This design was run with a modified .lib file in place of the original IHP SG13G2 PDK's. Gate delays, capacitances and power were changed (see the excerpt below), so these are not the results of the original IHP SG13G2. The PDK's .lef, .gds and wire RC files are unchanged.

### src/rtl/cond_flags.sv
// Condition-code producer: counts outstanding flag-setting instructions,
// latches Zero/Pos/Neg from written-back results and stalls branches on stale flags.
module cond_flags #(
    parameter int WIDTH   = 16,
    parameter int OUT_MAX = 3
) (
    input  logic             clk,
    input  logic             rst_n,
    input  logic             issue_valid,
    input  logic [4:0]       issue_opcode,
    output logic             issue_ready,
    input  logic             wb_valid,
    input  logic [WIDTH-1:0] wb_result,
    input  logic             br_query,
    input  logic             flush,
    output logic             Zero,
    output logic             Pos,
    output logic             Neg,
    output logic             flags_pending,
    output logic             br_stall,
    output logic             err
);
    localparam int CW = $clog2(OUT_MAX + 1);

    typedef enum logic {
        READY   = 1'b0,
        PENDING = 1'b1
    } state_t;

    function automatic logic flag_setting(input logic [4:0] op);
        return (op[4:3] == 2'b00) | (op[4:2] == 3'b010);
    endfunction

    state_t        state_q, state_d;
    logic [CW-1:0] cnt_q, cnt_d;
    logic          zero_q, zero_d;
    logic          pos_q, pos_d;
    logic          neg_q, neg_d;
    logic          err_q, err_d;
    logic          set_issue_s;

    assign issue_ready   = (cnt_q < CW'(OUT_MAX)) | wb_valid;
    assign set_issue_s   = issue_valid & flag_setting(issue_opcode) & issue_ready;
    assign flags_pending = (state_q == PENDING);
    assign br_stall      = br_query & flags_pending;
    assign Zero          = zero_q;
    assign Pos           = pos_q;
    assign Neg           = neg_q;
    assign err           = err_q;

    // Next-state: counter, flags, sticky error and pending FSM
    always_comb begin
        cnt_d   = cnt_q;
        zero_d  = zero_q;
        pos_d   = pos_q;
        neg_d   = neg_q;
        err_d   = err_q;
        state_d = state_q;

        // flush wins over a same-cycle issue; a matched issue+writeback nets to zero
        if (flush) begin
            cnt_d = '0;
        end else if (set_issue_s && !wb_valid) begin
            cnt_d = cnt_q + CW'(1);
        end else if (!set_issue_s && wb_valid && (cnt_q != '0)) begin
            cnt_d = cnt_q - CW'(1);
        end else begin
            cnt_d = cnt_q;
        end

        if (wb_valid) begin
            zero_d = (wb_result == '0);
            neg_d  = wb_result[WIDTH-1];
            pos_d  = ~zero_d & ~neg_d;
        end else begin
            zero_d = zero_q;
            neg_d  = neg_q;
            pos_d  = pos_q;
        end

        if (wb_valid && (cnt_q == '0) && !set_issue_s && !flush) begin
            err_d = 1'b1;
        end else begin
            err_d = err_q;
        end

        case (state_q)
            READY:   state_d = (cnt_d != '0) ? PENDING : READY;
            PENDING: state_d = (cnt_d == '0) ? READY : PENDING;
            default: state_d = READY;
        endcase
    end

    // State registers with synchronous active-low reset
    always_ff @(posedge clk) begin
        if (!rst_n) begin
            state_q <= READY;
            cnt_q   <= '0;
            zero_q  <= 1'b1;
            pos_q   <= 1'b0;
            neg_q   <= 1'b0;
            err_q   <= 1'b0;
        end else begin
            state_q <= state_d;
            cnt_q   <= cnt_d;
            zero_q  <= zero_d;
            pos_q   <= pos_d;
            neg_q   <= neg_d;
            err_q   <= err_d;
        end
    end
endmodule

### config.mk
export PLATFORM = ihp-sg13g2
export DESIGN_NAME = cond_flags
export DESIGN_NICKNAME = d
export VERILOG_FILES = /design/src/rtl/cond_flags.sv
export SDC_FILE = /design/constraint.sdc
export NUM_CORES = 1
export LEC_CHECK = 0
export BUFFER_PORTS_ARGS = -buffer_cell sg13g2_buf_4
export CAP_MARGIN = 20
export CORE_AREA = 25 25 88 91
export CTS_CLUSTER_SIZE = 8
export DETAILED_ROUTE_END_ITERATION = 16
export DIE_AREA = 0 0 113 116
export LIB_FILES = /design/modified/sg13g2_stdcell_typ_1p20V_25C.lib
export SYNTH_ARGS = -nofsm -noshare
export SYNTH_HDL_FRONTEND = slang
export SYNTH_SLANG_ARGS = --single-unit
### constraint.sdc
create_clock -name clk -period 0.95 [get_ports clk]
set_input_delay 0.19 -clock clk [delete_from_list [all_inputs] [get_ports clk]]
set_output_delay 0.19 -clock clk [all_outputs]
set_load 0.005 [all_outputs]
### ihp-sg13g2_excerpts/config.mk
# From ihp-sg13g2/config.mk (excerpt)
# A value set with ?= is a default, which the design's own settings replace.
export DONT_USE_CELLS += \
sg13g2_lgcp_1 \
sg13g2_sighold \
sg13g2_slgcp_1 \
sg13g2_dfrbp_2
export MIN_ROUTING_LAYER    ?= Metal2
export MAX_ROUTING_LAYER    ?= Metal5
### ihp-sg13g2_excerpts/tech.lef
# From ihp-sg13g2/lef/sg13g2_tech.lef (excerpt)
LAYER Metal1
  TYPE ROUTING ;
  DIRECTION HORIZONTAL ;
  PITCH 0.42 ;
  WIDTH 0.16 ;
END Metal1
LAYER Metal2
  TYPE ROUTING ;
  DIRECTION VERTICAL ;
  PITCH 0.48 ;
  WIDTH 0.20 ;
END Metal2
LAYER Metal3
  TYPE ROUTING ;
  DIRECTION HORIZONTAL ;
  PITCH 0.42 ;
  WIDTH 0.20 ;
END Metal3
LAYER Metal4
  TYPE ROUTING ;
  DIRECTION VERTICAL ;
  PITCH 0.48 ;
  WIDTH 0.20 ;
END Metal4
LAYER Metal5
  TYPE ROUTING ;
  DIRECTION HORIZONTAL ;
  PITCH 0.42 ;
  WIDTH 0.20 ;
END Metal5
# From ihp-sg13g2/lef/sg13g2_stdcell.lef (excerpt)
SITE CoreSite
  CLASS CORE ;
  SIZE 0.48 BY 3.78 ;
END CoreSite
### ihp-sg13g2_excerpts/setRC.tcl
# From ihp-sg13g2/setRC.tcl (excerpt)
# kohm/um and pF/um, for estimates until the routed wires are extracted.
set_layer_rc -layer Metal2 -resistance 2.53519E-03 -capacitance 1.69121E-04
set_layer_rc -layer Metal3 -resistance 1.54329E-03 -capacitance 1.82832E-04
set_layer_rc -layer Metal4 -resistance 6.31424E-04 -capacitance 1.66454E-04
set_layer_rc -layer Metal5 -resistance 6.84051E-04 -capacitance 8.57431E-05
set_wire_rc -signal -resistance 2.07259E-03 -capacitance 1.73072E-04
set_wire_rc -clock -resistance 2.48603E-03 -capacitance 1.44812E-04
### ihp-sg13g2_excerpts/modified/cells.lib
/* Modified .lib (not the original IHP SG13G2 values) */
/* An excerpt, not the whole library; the values are the modified ones that the flow read. It holds,
   for a selection of cell families, the type with the most instances after synthesis of the first
   run. It also covers part of the worst setup path after layout of the first run. Some of that
   path's arcs have their delay table, with only the index points near the path's slews and loads.
   The other tables are samples, cut to their first index points. Everything else is left out. */
/* /design/modified/sg13g2_stdcell_typ_1p20V_25C.lib (modified) */
library (sg13g2_stdcell_typ_1p20V_25C) {
  delay_model : table_lookup;
  capacitive_load_unit (1,pf);
  leakage_power_unit : "1pW";
  time_unit : "1ns";
  voltage_unit : "1V";
  nom_voltage : 1.2;
  power_lut_template (POWER_7x7ds1) {
    variable_1 : input_transition_time;
    variable_2 : total_output_net_capacitance;
  }
  lu_table_template (TIMING_DELAY_7x7ds1) {
    variable_1 : input_net_transition;
    variable_2 : total_output_net_capacitance;
  }
  power_lut_template (passive_POWER_7x1ds1) {
    variable_1 : input_transition_time;
  }
  cell (sg13g2_a21oi_1) {
    area : 9.072;
    cell_leakage_power : 174.005;
    pin (Y) {
      direction : "output";
      function : "!((A1*A2)+B1)";
      timing () {
        related_pin : "A1";
        timing_sense : negative_unate;
        timing_type : combinational;
        cell_rise (TIMING_DELAY_7x7ds1) {
          index_1 ("0.0186, 0.0966, 0.174");
          index_2 ("0.001, 0.0234");
          values ( \
            "0.0534776, 0.203721", \
            "0.0828185, 0.240725", \
            "0.0988797, 0.271835" \
          );
        }
      }
      internal_power () {
        related_pin : "B1";
        rise_power (POWER_7x7ds1) {
          index_1 ("0.0186, 0.0966, 0.174");
          index_2 ("0.001, 0.0234, 0.039");
          values ( \
            "0.00343946, 0.0041257, 0.0040624", \
            "0.00334829, 0.00374402, 0.00381768", \
            "0.00358447, 0.00362661, 0.00371787" \
          );
        }
      }
    }
    pin (A1) {
      direction : "input";
      capacitance : 0.00265225;
    }
    pin (A2) {
      direction : "input";
      capacitance : 0.00268355;
    }
    pin (B1) {
      direction : "input";
      capacitance : 0.0025329;
    }
  }
  cell (sg13g2_and2_1) {
    area : 9.072;
    cell_leakage_power : 165.132;
    pin (X) {
      direction : "output";
      function : "(A*B)";
      timing () {
        related_pin : "A";
        timing_sense : positive_unate;
        timing_type : combinational;
        cell_rise (TIMING_DELAY_7x7ds1) {
          index_1 ("0.0186, 0.0966, 0.174");
          index_2 ("0.001, 0.0234");
          values ( \
            "0.0583418, 0.118872", \
            "0.0866687, 0.148056", \
            "0.105258, 0.167372" \
          );
        }
      }
    }
    pin (A) {
      direction : "input";
      capacitance : 0.0031782;
    }
    pin (B) {
      direction : "input";
      capacitance : 0.00317015;
    }
  }
  cell (sg13g2_buf_4) {
    area : 14.5152;
    pin (X) {
      direction : "output";
      function : "A";
      timing () {
        related_pin : "A";
        timing_sense : positive_unate;
        timing_type : combinational;
        cell_fall (TIMING_DELAY_7x7ds1) {
          index_1 ("0.0186, 0.0966");
          index_2 ("0.001, 0.0936, 0.156");
          values ( \
            "0.0580735, 0.117781, 0.150715", \
            "0.0928559, 0.153501, 0.186581" \
          );
        }
      }
    }
    pin (A) {
      direction : "input";
      capacitance : 0.003443;
    }
  }
  cell (sg13g2_dfrbpq_1) {
    area : 48.9888;
    cell_leakage_power : 408.413;
    pin (Q) {
      direction : "output";
      function : "IQ";
      timing () {
        related_pin : "CLK";
        timing_sense : non_unate;
        timing_type : rising_edge;
        cell_rise (TIMING_DELAY_7x7ds1) {
          index_1 ("0.0186, 0.0966");
          index_2 ("0.0234, 0.039");
          values ( \
            "0.248143, 0.296657", \
            "0.290866, 0.33951" \
          );
        }
      }
    }
    pin (CLK) {
      direction : "input";
      capacitance : 0.00240962;
      internal_power () {
        rise_power (passive_POWER_7x1ds1) {
          index_1 ("0.0186, 0.0966, 0.174");
          values ( \
            "0.013919, 0.0134322, 0.0134655" \
          );
        }
      }
    }
    pin (D) {
      direction : "input";
      capacitance : 0.00123507;
    }
    pin (RESET_B) {
      direction : "input";
      capacitance : 0.00442539;
    }
    ff (IQ,IQN) {
      clear : "RESET_B'";
      clocked_on : "CLK";
      next_state : "D";
    }
  }
  cell (sg13g2_inv_1) {
    area : 5.4432;
    cell_leakage_power : 69.3035;
    pin (Y) {
      direction : "output";
      function : "!(A)";
      timing () {
        related_pin : "A";
        timing_sense : negative_unate;
        timing_type : combinational;
        cell_rise (TIMING_DELAY_7x7ds1) {
          index_1 ("0.0186, 0.0966, 0.174");
          index_2 ("0.001, 0.0234");
          values ( \
            "0.0178913, 0.0738603", \
            "0.0346551, 0.11082", \
            "0.0430296, 0.140096" \
          );
        }
      }
    }
    pin (A) {
      direction : "input";
      capacitance : 0.00335492;
    }
  }
  cell (sg13g2_nand2_1) {
    area : 7.2576;
    cell_leakage_power : 90.1826;
    pin (Y) {
      direction : "output";
      function : "!(A*B)";
    }
    pin (A) {
      direction : "input";
      capacitance : 0.00363627;
    }
    pin (B) {
      direction : "input";
      capacitance : 0.00375243;
    }
  }
  cell (sg13g2_nand3_1) {
    area : 9.072;
    pin (Y) {
      direction : "output";
      function : "!(A*B*C)";
      timing () {
        related_pin : "C";
        timing_sense : negative_unate;
        timing_type : combinational;
        cell_fall (TIMING_DELAY_7x7ds1) {
          index_1 ("0.0966, 0.174, 0.3294");
          index_2 ("0.001, 0.0234, 0.039");
          values ( \
            "0.0563672, 0.152159, 0.21569", \
            "0.0679245, 0.170124, 0.234493", \
            "0.0838093, 0.200892, 0.268968" \
          );
        }
      }
    }
    pin (A) {
      direction : "input";
      capacitance : 0.00362851;
    }
    pin (B) {
      direction : "input";
      capacitance : 0.00379196;
    }
    pin (C) {
      direction : "input";
      capacitance : 0.00375375;
    }
  }
  cell (sg13g2_nor2b_1) {
    area : 9.072;
    cell_leakage_power : 118.535;
    pin (Y) {
      direction : "output";
      function : "!(A+!B_N)";
      timing () {
        related_pin : "A";
        timing_sense : negative_unate;
        timing_type : combinational;
        cell_rise (TIMING_DELAY_7x7ds1) {
          index_1 ("0.0186, 0.0966, 0.174");
          index_2 ("0.001, 0.0234");
          values ( \
            "0.0236657, 0.112619", \
            "0.0390302, 0.136251", \
            "0.0473129, 0.158657" \
          );
        }
      }
    }
    pin (A) {
      direction : "input";
      capacitance : 0.00286501;
    }
    pin (B_N) {
      direction : "input";
      capacitance : 0.00222061;
    }
  }
  cell (sg13g2_o21ai_1) {
    area : 9.072;
    cell_leakage_power : 143.103;
    pin (Y) {
      direction : "output";
      function : "!((A1+A2)*B1)";
      timing () {
        related_pin : "A1";
        timing_sense : negative_unate;
        timing_type : combinational;
        cell_rise (TIMING_DELAY_7x7ds1) {
          index_1 ("0.0186, 0.0966, 0.174");
          index_2 ("0.001, 0.0234, 0.039");
          values ( \
            "0.0608258, 0.203501, 0.301195", \
            "0.086767, 0.232989, 0.330942", \
            "0.103634, 0.258226, 0.356537" \
          );
        }
      }
      internal_power () {
        related_pin : "B1";
        rise_power (POWER_7x7ds1) {
          index_1 ("0.0186, 0.0966, 0.174");
          index_2 ("0.001, 0.0234");
          values ( \
            "0.0025029, 0.00326191", \
            "0.00227624, 0.00291308", \
            "0.00249538, 0.00269929" \
          );
        }
      }
    }
    pin (A1) {
      direction : "input";
      capacitance : 0.00343898;
    }
    pin (A2) {
      direction : "input";
      capacitance : 0.00340741;
    }
    pin (B1) {
      direction : "input";
      capacitance : 0.00327382;
    }
  }
  cell (sg13g2_or4_1) {
    area : 14.5152;
    cell_leakage_power : 105.493;
    pin (X) {
      direction : "output";
      function : "(A+B+C+D)";
      timing () {
        related_pin : "A";
        timing_sense : positive_unate;
        timing_type : combinational;
        cell_rise (TIMING_DELAY_7x7ds1) {
          index_1 ("0.0186, 0.0966, 0.174");
          index_2 ("0.001, 0.0234");
          values ( \
            "0.0736295, 0.149538", \
            "0.120587, 0.196329", \
            "0.153035, 0.230123" \
          );
        }
      }
    }
    pin (A) {
      direction : "input";
      capacitance : 0.00289839;
    }
    pin (B) {
      direction : "input";
      capacitance : 0.00279681;
    }
    pin (C) {
      direction : "input";
      capacitance : 0.00276012;
    }
    pin (D) {
      direction : "input";
      capacitance : 0.00266816;
    }
  }
  cell (sg13g2_tiehi) {
    area : 7.2576;
    cell_leakage_power : 64.4534;
    pin (L_HI) {
      direction : "output";
      function : "1";
    }
  }
}
(results with the modified .lib)
==> Yosys cells after proc, flatten, opt, wreduce, memory -nomap -nowiden <==
Index checks and enable logic that the tools add are counted.
{ "classes": {"eq_ne": 1, "n_reduce_logical": 15, "bitwise_logic": 9, "addsub": 2, "mux": 6, "order_cmp": 1} }
{ "op_table": {"columns": ["operator", "count"], "rows": [
  ["$logic_not A16 Y1", 1],
  ["$logic_and A1 B1 Y1", 6],
  ["$logic_not A2 Y1", 3],
  ["$mux W2", 3],
  ["$and A1 B1 Y1", 4],
  ["$reduce_bool A2 Y1", 2],
  ["$eq A3 B2 Y1 const B", 1],
  ["$logic_not A1 Y1", 3],
  ["$not A1 Y1", 3],
  ["$add A2 B1 Y2 const B", 1],
  ["$lt A2 B2 Y1 const B", 1],
  ["$mux W1", 2],
  ["$or A1 B1 Y1", 2],
  ["$pmux W1 S2", 1],
  ["$sub A2 B1 Y2 const B", 1]
]} }
{ "totals": {"word_cells": 40, "inputBits": 27, "out_inout_bits": 7, "register_bits": 7} }

==> Depth between registers and ports, before layout <==
Gate-level depths: netlist of the first run.
{ "depth": {"depth_word": 13, "ltp_mapped": 4, "depth_no_buf": 4} }

==> Least setup slack after synthesis of the first run <==
Ideal clock, no wire load.
{ "synth_timing": {"kind": "input to register", "start": "in wb_result[5]", "end": "reg zero_q (netlist: Zero)", "stages": 4, "t_required_ps": 822, "arrival_ps": 659, "slack_ps": 162, "path_buffers": 0, "setup_time_ps": 128, "cell_sequence": "or4_1 nor4_2 and4_1 nand3b_1"} }
{ "synth_between": {"elab_chain_cells": 1} }
{ "synth_lines": {"columns": ["item", "line", "source"], "rows": [
  ["start: declaration", "13", "input logic [WIDTH-1:0] wb_result,"],
  ["$logic_not A16 Y1", "72", "zero_d = (wb_result == '0);"],
  ["end signal: assignment", "106", "zero_q <= zero_d;"],
  ["end: declaration", "36", "logic zero_q, zero_d;"]
]} }
Every way passes these cells.
A chain may end at the register's enable or synchronous reset.

==> Worst setup path after layout of the first run <==
{ "layout_timing": {"start": "reg cnt_q[1]", "end": "out issue_ready"} }
{ "layout_between": {"elab_chain_cells": 2} }
{ "layout_lines": {"columns": ["item", "line", "source"], "rows": [
  ["start: declaration", "35", "logic [CW-1:0] cnt_q, cnt_d;"],
  ["start signal: assignment", "105", "cnt_q <= cnt_d;"],
  ["$lt A2 B2 Y1", "42", "assign issue_ready = (cnt_q < CW'(OUT_MAX)) | wb_valid;"],
  ["$or A1 B1 Y1", "42", null],
  ["end: declaration", "11", "output logic issue_ready,"]
]} }
Every way passes these cells.

==> Use of the excerpt's cells after synthesis of the first run <==
{ "synth_cells_by_type": {"columns": ["cell_type", "count", "total_area_um2"], "rows": [
  ["dfrbpq_1", 7, 342.9],
  ["o21ai_1", 5, 45.4],
  ["a21oi_1", 4, 36.3],
  ["nand2_1", 4, 29.0],
  ["and2_1", 3, 27.2],
  ["nor2b_1", 3, 27.2],
  ["nand3_1", 2, 18.1],
  ["inv_1", 2, 10.9],
  ["or4_1", 1, 14.5],
  ["tiehi", 1, 7.3],
  ["types not in the excerpt (10)", 14, 172.4],
  ["total", 46, 731.2]
]} }

==> Worst setup path after layout of the first run, arc by arc <==
Loads are pin plus wire capacitance. Wire resistance can move a delay away from a plain table lookup.
{ "layout_launch": {"kind": "register to output", "launch_clk_at_ns": 0.1373} }
{ "layout_arcs": {"columns": ["cell_type", "arc", "edges", "wire_delay_in_ns", "in_slew_ns", "load_cap_pF", "arc_delay_ns"], "rows": [
  ["dfrbpq_1", "CLK to Q", "rise to rise", 0.0000, 0.0434, 0.0261, 0.2701],
  ["nand3_1", "C to Y", "rise to fall", 0.0003, 0.1253, 0.0070, 0.0869],
  ["buf_4", "A to X", "fall to fall", 0.0001, 0.0612, 0.0081, 0.0817]
]} }
{ "layout_capture": {"arrival_ns": 0.5765, "t_required_ns": 0.7600, "slack_ns": 0.1835} }

(results with the modified .lib)
==> impl_metrics.json, run 1 <==
{
  "status": "finished clean",
  "final.setup.tns_ns": 0,
  "synth_seq_area_share_pct": 46.90,
  "drive_above_1_share_pct": 42.53,
  "syn_area_um2": 731.2,
  "worst_clock_skew_ns": 0.005252,
  "p_leak_nw": 192.9,
  "cts_setup_buffers": 0,
  "cap_violations": 0,
  "gp_congestion": 0.4965,
  "fp.coreArea_um2": 4010,
  "path_cells": "nand3_1, buf_4",
  "areaGrowthSynthToFinish_pct": 72.46,
  "power_switching_mw": 0.1022,
  "finalPower_mw": 0.8822,
  "grt_pass1_wl_um": 3096,
  "hpwl_um": 2046,
  "setup_viol": 0,
  "p_clk_share_pct": 23.8,
  "p_int_mw": 0.7798,
  "fin_crit_ns": 0.7665,
  "start_util_pct": 18.24,
  "clock_sinks": 7,
  "ys_ff_latch": 7,
  "cts_made_buffers": 3,
  "p_sw_share_pct": 11.58,
  "irDropWorstVdd_v": 0.003013,
  "pin_count": 34,
  "fanout_violations": 0,
  "portBuffers": 31,
  "drt_iter0_markers": 44,
  "grt_antenna_before_repair": 0,
  "drcViolationCount": 0,
  "synth_area_leader_cell": "dfrbpq_1",
  "avgViaCountPerCell": 4.724,
  "crit_type": "reg2out",
  "grt_pass1_vias": 423,
  "taps": 0,
  "setup_ws_ns": 0.1835,
  "p_per_area_nw_per_um2": 699.6,
  "drt-pass1-iter-count": 4,
  "ctsRootBufferMaster": "buf_2",
  "final_nets": 115,
  "p_comb_share_pct": 17.2,
  "synthFlopType": "dfrbpq_1",
  "hold_buffers": 0,
  "path_clk_slew_ns": 0.04,
  "whs_ns": 0.1964,
  "ys_warn_count": 1,
  "wl_per_cell_um": 25.74,
  "crit_slowest_cell": "dfrbpq_1",
  "synth_commonest_cells": "dfrbpq_1, o21ai_1, a21oi_1, nand2_1",
  "rsz0062_at_grt": "no",
  "postCtsResizedCells": 0,
  "hold_class": "in2reg",
  "slew_violations": 0,
  "grt_start_max_net_pins": 7,
  "utilization_pct": 31.45,
  "clock_latency_ns": 0.14,
  "die_area_um2": 13110,
  "cp-end-kind": "primary output",
  "stdcell_count": 87,
  "fin_crit_sh_pct": 80.69,
  "yosysMostFrequentCell": "dfrbpq_1",
  "cp.buffers_inverters": 1,
  "grt_usage_pct": 2.364,
  "wl_um": 2239,
  "worst_path_largest_cell_delay_ns": 0.27,
  "max_freq_ghz": 1.305,
  "clockBufferDepth": 2,
  "postPlaceCellArea_um2": 1225,
  "critPathTopFamily": "flip-flops",
  "yosysUniqueCellTypes": 20,
  "finalHoldViolCount": 0,
  "syn_inst": 46,
  "dp_slack_ns": 0.06413,
  "synth.avg_cell_area_um2": 15.90,
  "vias": 411,
  "htree_levels": 1,
  "cp-start-kind": "flop",
  "rows": 17,
  "synth_top_cell_area_share_pct": 46.90,
  "die_w_um": 113,
  "p_seq_share_pct": 59.0,
  "worstPathArrival_ns": 0.58,
  "n_antenna_cell": 0,
  "final_area_um2": 1261,
  "die_y_um": 116,
  "worst_pin_slew_ns": 0.1488,
  "tritoncts": "built",
  "synth_area_leaders": "dfrbpq_1, o21ai_1, nor4_2",
  "dp_cells": 83,
  "grt_overflow_total": 0,
  "ant_nets": 0,
  "required_ns": 0.76,
  "worstPathMaxFanout": 6,
  "slew-limit-headroom_pct": 94.06
}
==> final timing paths <==
check                start     endpoint  slack (ns)  cells past startpoint
setup / recovery  cnt_q[1]  issue_ready        0.18                      2
hold / removal       rst_n          err        0.20                      2
setup reg to reg  cnt_q[0]     cnt_q[0]        0.21                      3
hold reg to reg        err          err        0.32                      2
==> power groups by stage <==
stage	Sequential [mW]	Combinational, mW	Clock (mW)
global placement	0.525	0.150	0
detailed placement	0.526	0.153	0
global route	0.520	0.161	0.223
CTS	0.520	0.153	0.215
floorplan	0.525	0.0310	0
finish	0.520	0.152	0.210
==> registers in the layout, indices dropped and copies added (netlist names) <==
register	count
err	1
Neg	1
cnt_q	2
Pos	1
Zero	1
flags_pending	1
==> cell families after synthesis <==
kind of cell	synth area share [%]
buffers and inverters	1.489
other	0.9926
flip-flops	46.90
AO/OA/AOI/OAI	14.64
AND/OR/NAND/NOR	35.98
==> area by class of cell <==
cell class              count  area, um2
fillers                   286       2749
clock buffers               4      36.29
inverters                   2      10.89
flip-flops and latches      7      342.9
multi-input cells          36      370.1
tie cells                   7      50.80
repair buffers             31      450.0
==> layer usage <==
layer,global-route usage (%),wire length (um),vias to the layer above
Metal5,0,0,-
Metal4,0,17,0
Metal3,3.135,720,4
Metal2,6.681,1501,162
Metal1,-,-,245
==> layout by cell type (no fill, tap or decap) <==
cell,n
nor4_2,2
and4_1,1
nand4_1,1
nand2_1,4
nand3_1,2
buf_4,31
buf_2,4
nand2b_1,1
tiehi,7
or4_1,1
a21o_1,2
nor3_1,2
nand3b_1,1
dfrbpq_1,7
nor2b_1,3
and3_1,1
inv_1,2
a21oi_1,4
nor2_1,2
o21ai_1,5
and2_1,3
nor4_1,1
Note: power is estimated with default switching activity, not from simulation.
==> run 2, diff against run 1 <==
--- a/config.mk
+++ b/config.mk
@@ -5,6 +5,7 @@
 export SDC_FILE = /design/constraint.sdc
 export NUM_CORES = 1
 export LEC_CHECK = 0
+export ABC_AREA = 1
 export BUFFER_PORTS_ARGS = -buffer_cell sg13g2_buf_4
 export CAP_MARGIN = 20
 export CORE_AREA = 25 25 88 91
==> constraint.sdc (replaced) <==
create_clock -name clk -period 0.8 [get_ports clk]
set_input_delay 0.16 -clock clk [delete_from_list [all_inputs] [get_ports clk]]
set_output_delay 0.16 -clock clk [all_outputs]
set_load 0.005 [all_outputs]
(results with the modified .lib)
==> run 2 against run 1 <==
Register-to-register slack got worse by 0.10 ns. Total power grew 20%. Die area did not move. Clock skew is 0.0019 ns lower. Sequential power grew 19%. Critical endpoint unchanged. Non-clock buffer count did not move. Critical path depth rose by 2. Largest power group unchanged. Area after synthesis grew 6.2%. Cell area grew 3.6%.
==> impl_metrics.json, run 2 <==
{
  "worst_clock_skew_ns": 0.003353,
  "final_common_cell": "buf_4",
  "rows": 17,
  "die_area_um2": 13110,
  "required_ns": 0.64,
  "yosysUniqueCellTypes": 17,
  "cts_setup_buffers": 0,
  "wl_um": 2211,
  "p_comb_share_pct": 17.7,
  "fp.coreArea_um2": 4010,
  "synth.avg_cell_area_um2": 12.94,
  "yosysMostFrequentCell": "nand2_1",
  "final_area_um2": 1306,
  "slew_violations": 0,
  "fin_crit_ns": 0.7537,
  "seqCellArea_um2": 342.9,
  "postPlaceCellArea_um2": 1270,
  "min_path_cells": 3,
  "largest_reg_flops": 2,
  "grt_usage_pct": 2.403,
  "finalHoldViolCount": 0,
  "tritoncts": "built",
  "grt_pass1_vias": 463,
  "postCtsResizedCells": 0,
  "mostFrequentLayoutCells": "buf_4, nand2_1, nor2_1",
  "setup_viol": 0,
  "final.setup.tns_ns": 0,
  "grt_antenna_before_repair": 0,
  "grt_pass1_wl_um": 3268,
  "worst_hold_startpoint": "rst_n",
  "pin_count": 34,
  "worstPathMaxFanout": 3,
  "drt_iter0_markers": 12,
  "multi_input_area_um2": 364.7,
  "drive_above_1_share_pct": 45.54,
  "stdcell_count": 101,
  "drt-pass1-iter-count": 3,
  "areaGrowthSynthToFinish_pct": 68.22,
  "worstPathArrival_ns": 0.59,
  "grt_start_max_net_pins": 7,
  "htree_levels": 1,
  "cp-start-kind": "flop",
  "die_w_um": 113,
  "p_seq_share_pct": 58.7,
  "die_y_um": 116,
  "hold_buffers": 0,
  "utilization_pct": 32.58,
  "wl_per_cell_um": 21.89,
  "portBuffers": 31,
  "worstHoldEndpoint": "err",
  "n_antenna_cell": 0,
  "start_util_pct": 19.37,
  "synth_area_leader_cell": "dfrbpq_1",
  "fillers": 290,
  "p_sw_share_pct": 11.89,
  "final_nets": 129,
  "ctsRootBufferMaster": "buf_2",
  "irDropWorstVdd_v": 0.007350,
  "synth_seq_area_share_pct": 44.16,
  "p_int_mw": 0.9300,
  "grt_overflow_total": 0,
  "vias": 445,
  "rr_startpoint": "cnt_q[0]",
  "cap_violations": 0,
  "rsz0062_at_grt": "no",
  "syn_inst": 60,
  "p_per_area_nw_per_um2": 808.1,
  "crit_type": "reg2out",
  "clock_sinks": 7,
  "taps": 0,
  "syn_area_um2": 776.6,
  "fanout_violations": 0,
  "hpwl_um": 2083,
  "r2r-end": "cnt_q[0]",
  "avgViaCountPerCell": 4.406,
  "gp_congestion": 0.5048,
  "p_clk_share_pct": 23.6,
  "p_leak_nw": 190.2,
  "fin_crit_sh_pct": 94.21,
  "ant_nets": 0,
  "clock_latency_ns": 0.14,
  "r2r_cells": 8,
  "ys_warn_count": 1,
  "regToRegSetupSlack_ns": 0.11,
  "path_clk_slew_ns": 0.04,
  "ys_ff_latch": 7,
  "worst_pin_slew_ns": 0.1057,
  "regMostFlops": "cnt_q",
  "status": "finished clean",
  "cp-end-kind": "primary output",
  "synth_top_cell_area_share_pct": 44.16,
  "clockBufferDepth": 2,
  "finalPower_mw": 1.056,
  "synth_commonest_cells": "nand2_1, nor2_1, dfrbpq_1",
  "hold_class": "in2reg",
  "power_switching_mw": 0.1255,
  "synth_area_leaders": "dfrbpq_1, nand2_1, nor2_1",
  "cts_made_buffers": 3,
  "dp_cells": 97,
  "drcViolationCount": 0,
  "max_freq_ghz": 1.327,
  "slew-limit-headroom_pct": 95.79,
  "synthFlopType": "dfrbpq_1"
}
-- run 2: cell count changes after synthesis, sizes merged, moves of 4 or more --
cell   change
nand2     +10
inv        +8
nor2      +10
o21ai      -4
-- run 2: power groups by stage --
| stage | Sequential [mW] | Clock (mW) | Combinational (mW) |
|---|---|---|---|
| final | 0.620 | 0.249 | 0.187 |
| after floorplan | 0.626 | 0 | 0.0427 |
| after detailed placement | 0.627 | 0 | 0.188 |
| after global placement | 0.626 | 0 | 0.186 |
| after CTS | 0.620 | 0.253 | 0.188 |
| after global routing | 0.620 | 0.269 | 0.199 |
-- run 2: through the flow --
stage | hold WS (ns) | setup slack, ns
after floorplan | 0.2488 | 0.1848
after global placement | 0.2850 | 0.1453
after detailed placement | 0.2887 | 0.1233
after CTS | 0.1776 | 0.04222
after global routing | 0.1775 | 0.004662
final | 0.1775 | 0.04634
-- run 2: per-layer routing --
| layer | wire [um] | vias to the layer above | global-route usage [%] | part of all wire [%] |
|---|---|---|---|---|
| Metal5 | 0 | - | 0 | 0 |
| Metal2 | 1598 | 180 | 7.806 | 72 |
| Metal4 | 0 | 0 | 0 | 0 |
| Metal3 | 612 | 0 | 2.380 | 28 |
| Metal1 | - | 265 | - | - |
-- run 2: worst max-delay path, stage by stage, from the launching register on --
cell	delay, ns
dfrbpq_1	0.25
inv_2	0.05
nor2b_2	0.05
nand2_1	0.04
buf_4	0.07
-- run 2: cell families after synthesis --
| kind of cell | Yosys count | synth area share [%] |
|---|---|---|
| AND/OR/NAND/NOR | 40 | 44.63 |
| buffers and inverters | 10 | 7.944 |
| flip-flops | 7 | 44.16 |
| AO/OA/AOI/OAI | 2 | 2.336 |
| other | 1 | 0.9346 |
-- run 2: area by class of cell --
cell class	count	share of cell area, %
clock buffers	4	2.778
inverters	10	4.722
multi-input cells	42	27.92
flip-flops and latches	7	26.25
tie cells	7	3.889
repair buffers	31	34.44
-- run 2: worst max path at each step --
stage	startpoint	to	slack [ns]	cells past startpoint
final	cnt_q[0]	issue_ready	0.05	4
after global routing	cnt_q[0]	issue_ready	0.005	4
after CTS	cnt_q[0]	issue_ready	0.04	4
after detailed placement	cnt_q[0]	cnt_q[0]	0.12	8
after global placement	cnt_q[0]	cnt_q[0]	0.15	8
after floorplan	cnt_q[0]	cnt_q[0]	0.18	8
==> run 3, diff against run 2 <==
--- a/config.mk
+++ b/config.mk
@@ -5,7 +5,6 @@
 export SDC_FILE = /design/constraint.sdc
 export NUM_CORES = 1
 export LEC_CHECK = 0
-export ABC_AREA = 1
 export BUFFER_PORTS_ARGS = -buffer_cell sg13g2_buf_4
 export CAP_MARGIN = 20
 export CORE_AREA = 25 25 88 91
(results with the modified .lib)
==> run 3 against run 2 <==
Hold slack worse by 0.0038 ns. Setup slack better by 0.026 ns. Cell count shrank 13%. Non-clock buffer count grew 1. Critical path depth shrank 2. Register-to-register slack hardly changed. Clock skew down 0.0012 ns. Clock power down 2%. Cell area shrank 2.5%.
==> impl_metrics.json, run 3 (same netlist as run 1, synthesis figures left out) <==
{
  "status": "finished clean",
  "r2r-end": "cnt_q[0]",
  "slew-limit-headroom_pct": 95.05,
  "rows": 17,
  "worst_clock_skew_ns": 0.002143,
  "die_w_um": 113,
  "path_clk_slew_ns": 0.04,
  "p_leak_nw": 194.1,
  "final_nets": 116,
  "finalHoldViolCount": 0,
  "die_area_um2": 13110,
  "path_cells": "nand3_1, buf_4",
  "drt-pass1-iter-count": 3,
  "dp_cells": 84,
  "p_per_area_nw_per_um2": 820.7,
  "hold_class": "in2reg",
  "grt_pass1_vias": 438,
  "irDropWorstVdd_v": 0.004780,
  "fanout_violations": 0,
  "rsz0062_at_grt": "no",
  "n_antenna_cell": 0,
  "taps": 0,
  "worstPathMaxFanout": 6,
  "drive_above_1_share_pct": 43.18,
  "cts_setup_buffers": 0,
  "largest_reg_flops": 2,
  "regToRegSetupSlack_ns": 0.10,
  "wl_per_cell_um": 25.20,
  "required_ns": 0.64,
  "grt_pass1_wl_um": 3060,
  "clock_sinks": 7,
  "vias": 433,
  "worst_pin_slew_ns": 0.1242,
  "regMostFlops": "cnt_q",
  "drcViolationCount": 0,
  "stdcell_count": 88,
  "tritoncts": "built",
  "wl_um": 2218,
  "hpwl_um": 2007,
  "crit_type": "reg2out",
  "die_y_um": 116,
  "r2r_cells": 3,
  "hold_buffers": 0,
  "final_area_um2": 1274,
  "clockBufferDepth": 2,
  "clock_latency_ns": 0.13,
  "postPlaceCellArea_um2": 1232,
  "drt_iter0_markers": 40,
  "cp-end-kind": "primary output",
  "final_common_cell": "buf_4",
  "areaGrowthSynthToFinish_pct": 74.19,
  "grt_start_max_net_pins": 7,
  "pin_count": 34,
  "fin_crit_ns": 0.7273,
  "setup_ws_ns": 0.07265,
  "min_path_cells": 2,
  "critPathTopFamily": "flip-flops",
  "fp.coreArea_um2": 4010,
  "whs_ns": 0.1737,
  "slew_violations": 0,
  "cp-start-kind": "flop",
  "rr_startpoint": "cnt_q[0]",
  "worstPathArrival_ns": 0.57,
  "htree_levels": 1,
  "gp_congestion": 0.4966,
  "crit_start": "cnt_q[1]",
  "ctsRootBufferMaster": "buf_2",
  "start_util_pct": 18.24,
  "endpoint": "issue_ready",
  "grt_antenna_before_repair": 0,
  "worst_path_largest_cell_delay_ns": 0.27,
  "crit_slowest_cell": "dfrbpq_1",
  "dp_slack_ns": -0.05317,
  "max_freq_ghz": 1.375,
  "cts_made_buffers": 3,
  "mostFrequentLayoutCells": "buf_4, dfrbpq_1, tiehi",
  "grt_usage_pct": 2.341,
  "ant_nets": 0,
  "cp.buffers_inverters": 1,
  "avgViaCountPerCell": 4.920,
  "setup_viol": 0,
  "portBuffers": 31,
  "fin_crit_sh_pct": 90.92,
  "worst-path-stages": 2,
  "grt_overflow_total": 0,
  "cap_violations": 0
}
run 3: changes by cell type in the layout (fill, tap and decap cells not counted), sizes merged, moves of 2 or more:
cell / previous run / this run
inv: 10 / 2
and2: 1 / 3
nor4: 0 / 3
nand3: 4 / 2
nand2: 14 / 4
a21o: 0 / 2
a21oi: 1 / 4
o21ai: 1 / 5
nor2: 12 / 2
nor3: 5 / 2
nor2b: 1 / 3
run 3: worst min path at each step:
| stage | startpoint | end | slack [ns] |
|---|---|---|---|
| floorplan | rst_n | err | 0.23 |
| global placement | err | err | 0.30 |
| detailed placement | err | err | 0.30 |
| CTS | rst_n | err | 0.17 |
| global route | rst_n | err | 0.17 |
| finish | rst_n | err | 0.17 |
run 3: final cells by class:
cell class | count | area (um2)
clock buffer | 4 | 36.29
fill | 282 | 2736
inverter | 2 | 10.89
multi-input combinational | 36 | 375.6
sequential | 7 | 342.9
tie | 7 | 50.80
timing repair buffer | 32 | 457.2
run 3: report_power, final:
part	total, mW	switching, mW	internal (mW)
registers	0.618	0.00532	0.612
clock network	0.244	0.0704	0.174
logic	0.184	0.0414	0.142
total	1.05	0.117	0.928
run 3: what timing repair did:
| item | 4_1_cts | 5_1_grt |
|---|---|---|
| setup endpoints to repair | 0 | 1 |
| resized for setup | 0 | 1 |
| hold endpoints to repair | 0 | 0 |
run 3: layer usage:
| layer | wire (um) | share of wire (%) | vias up | global-route usage (%) |
|---|---|---|---|---|
| Metal1 | - | - | 250 | - |
| Metal4 | 13 | 0.59 | 0 | 0 |
| Metal2 | 1465 | 66 | 179 | 6.575 |
| Metal5 | 0 | 0 | - | 0 |
| Metal3 | 740 | 33 | 4 | 3.135 |
run 3: metrics by stage:
| stage | TNS, ns | util, % | power (mW) |
|---|---|---|---|
| 3_3_place_gp | -0.08301 | 30.72 | 0.8038 |
| 4_1_cts | 0 | 31.63 | 1.051 |
| 5_1_grt | 0 | 31.76 | 1.077 |
| 6_report | 0 | 31.76 | 1.045 |
| 3_5_place_dp | -0.1044 | 30.72 | 0.8071 |
| 2_1_floorplan | 0 | - | 0.6600 |
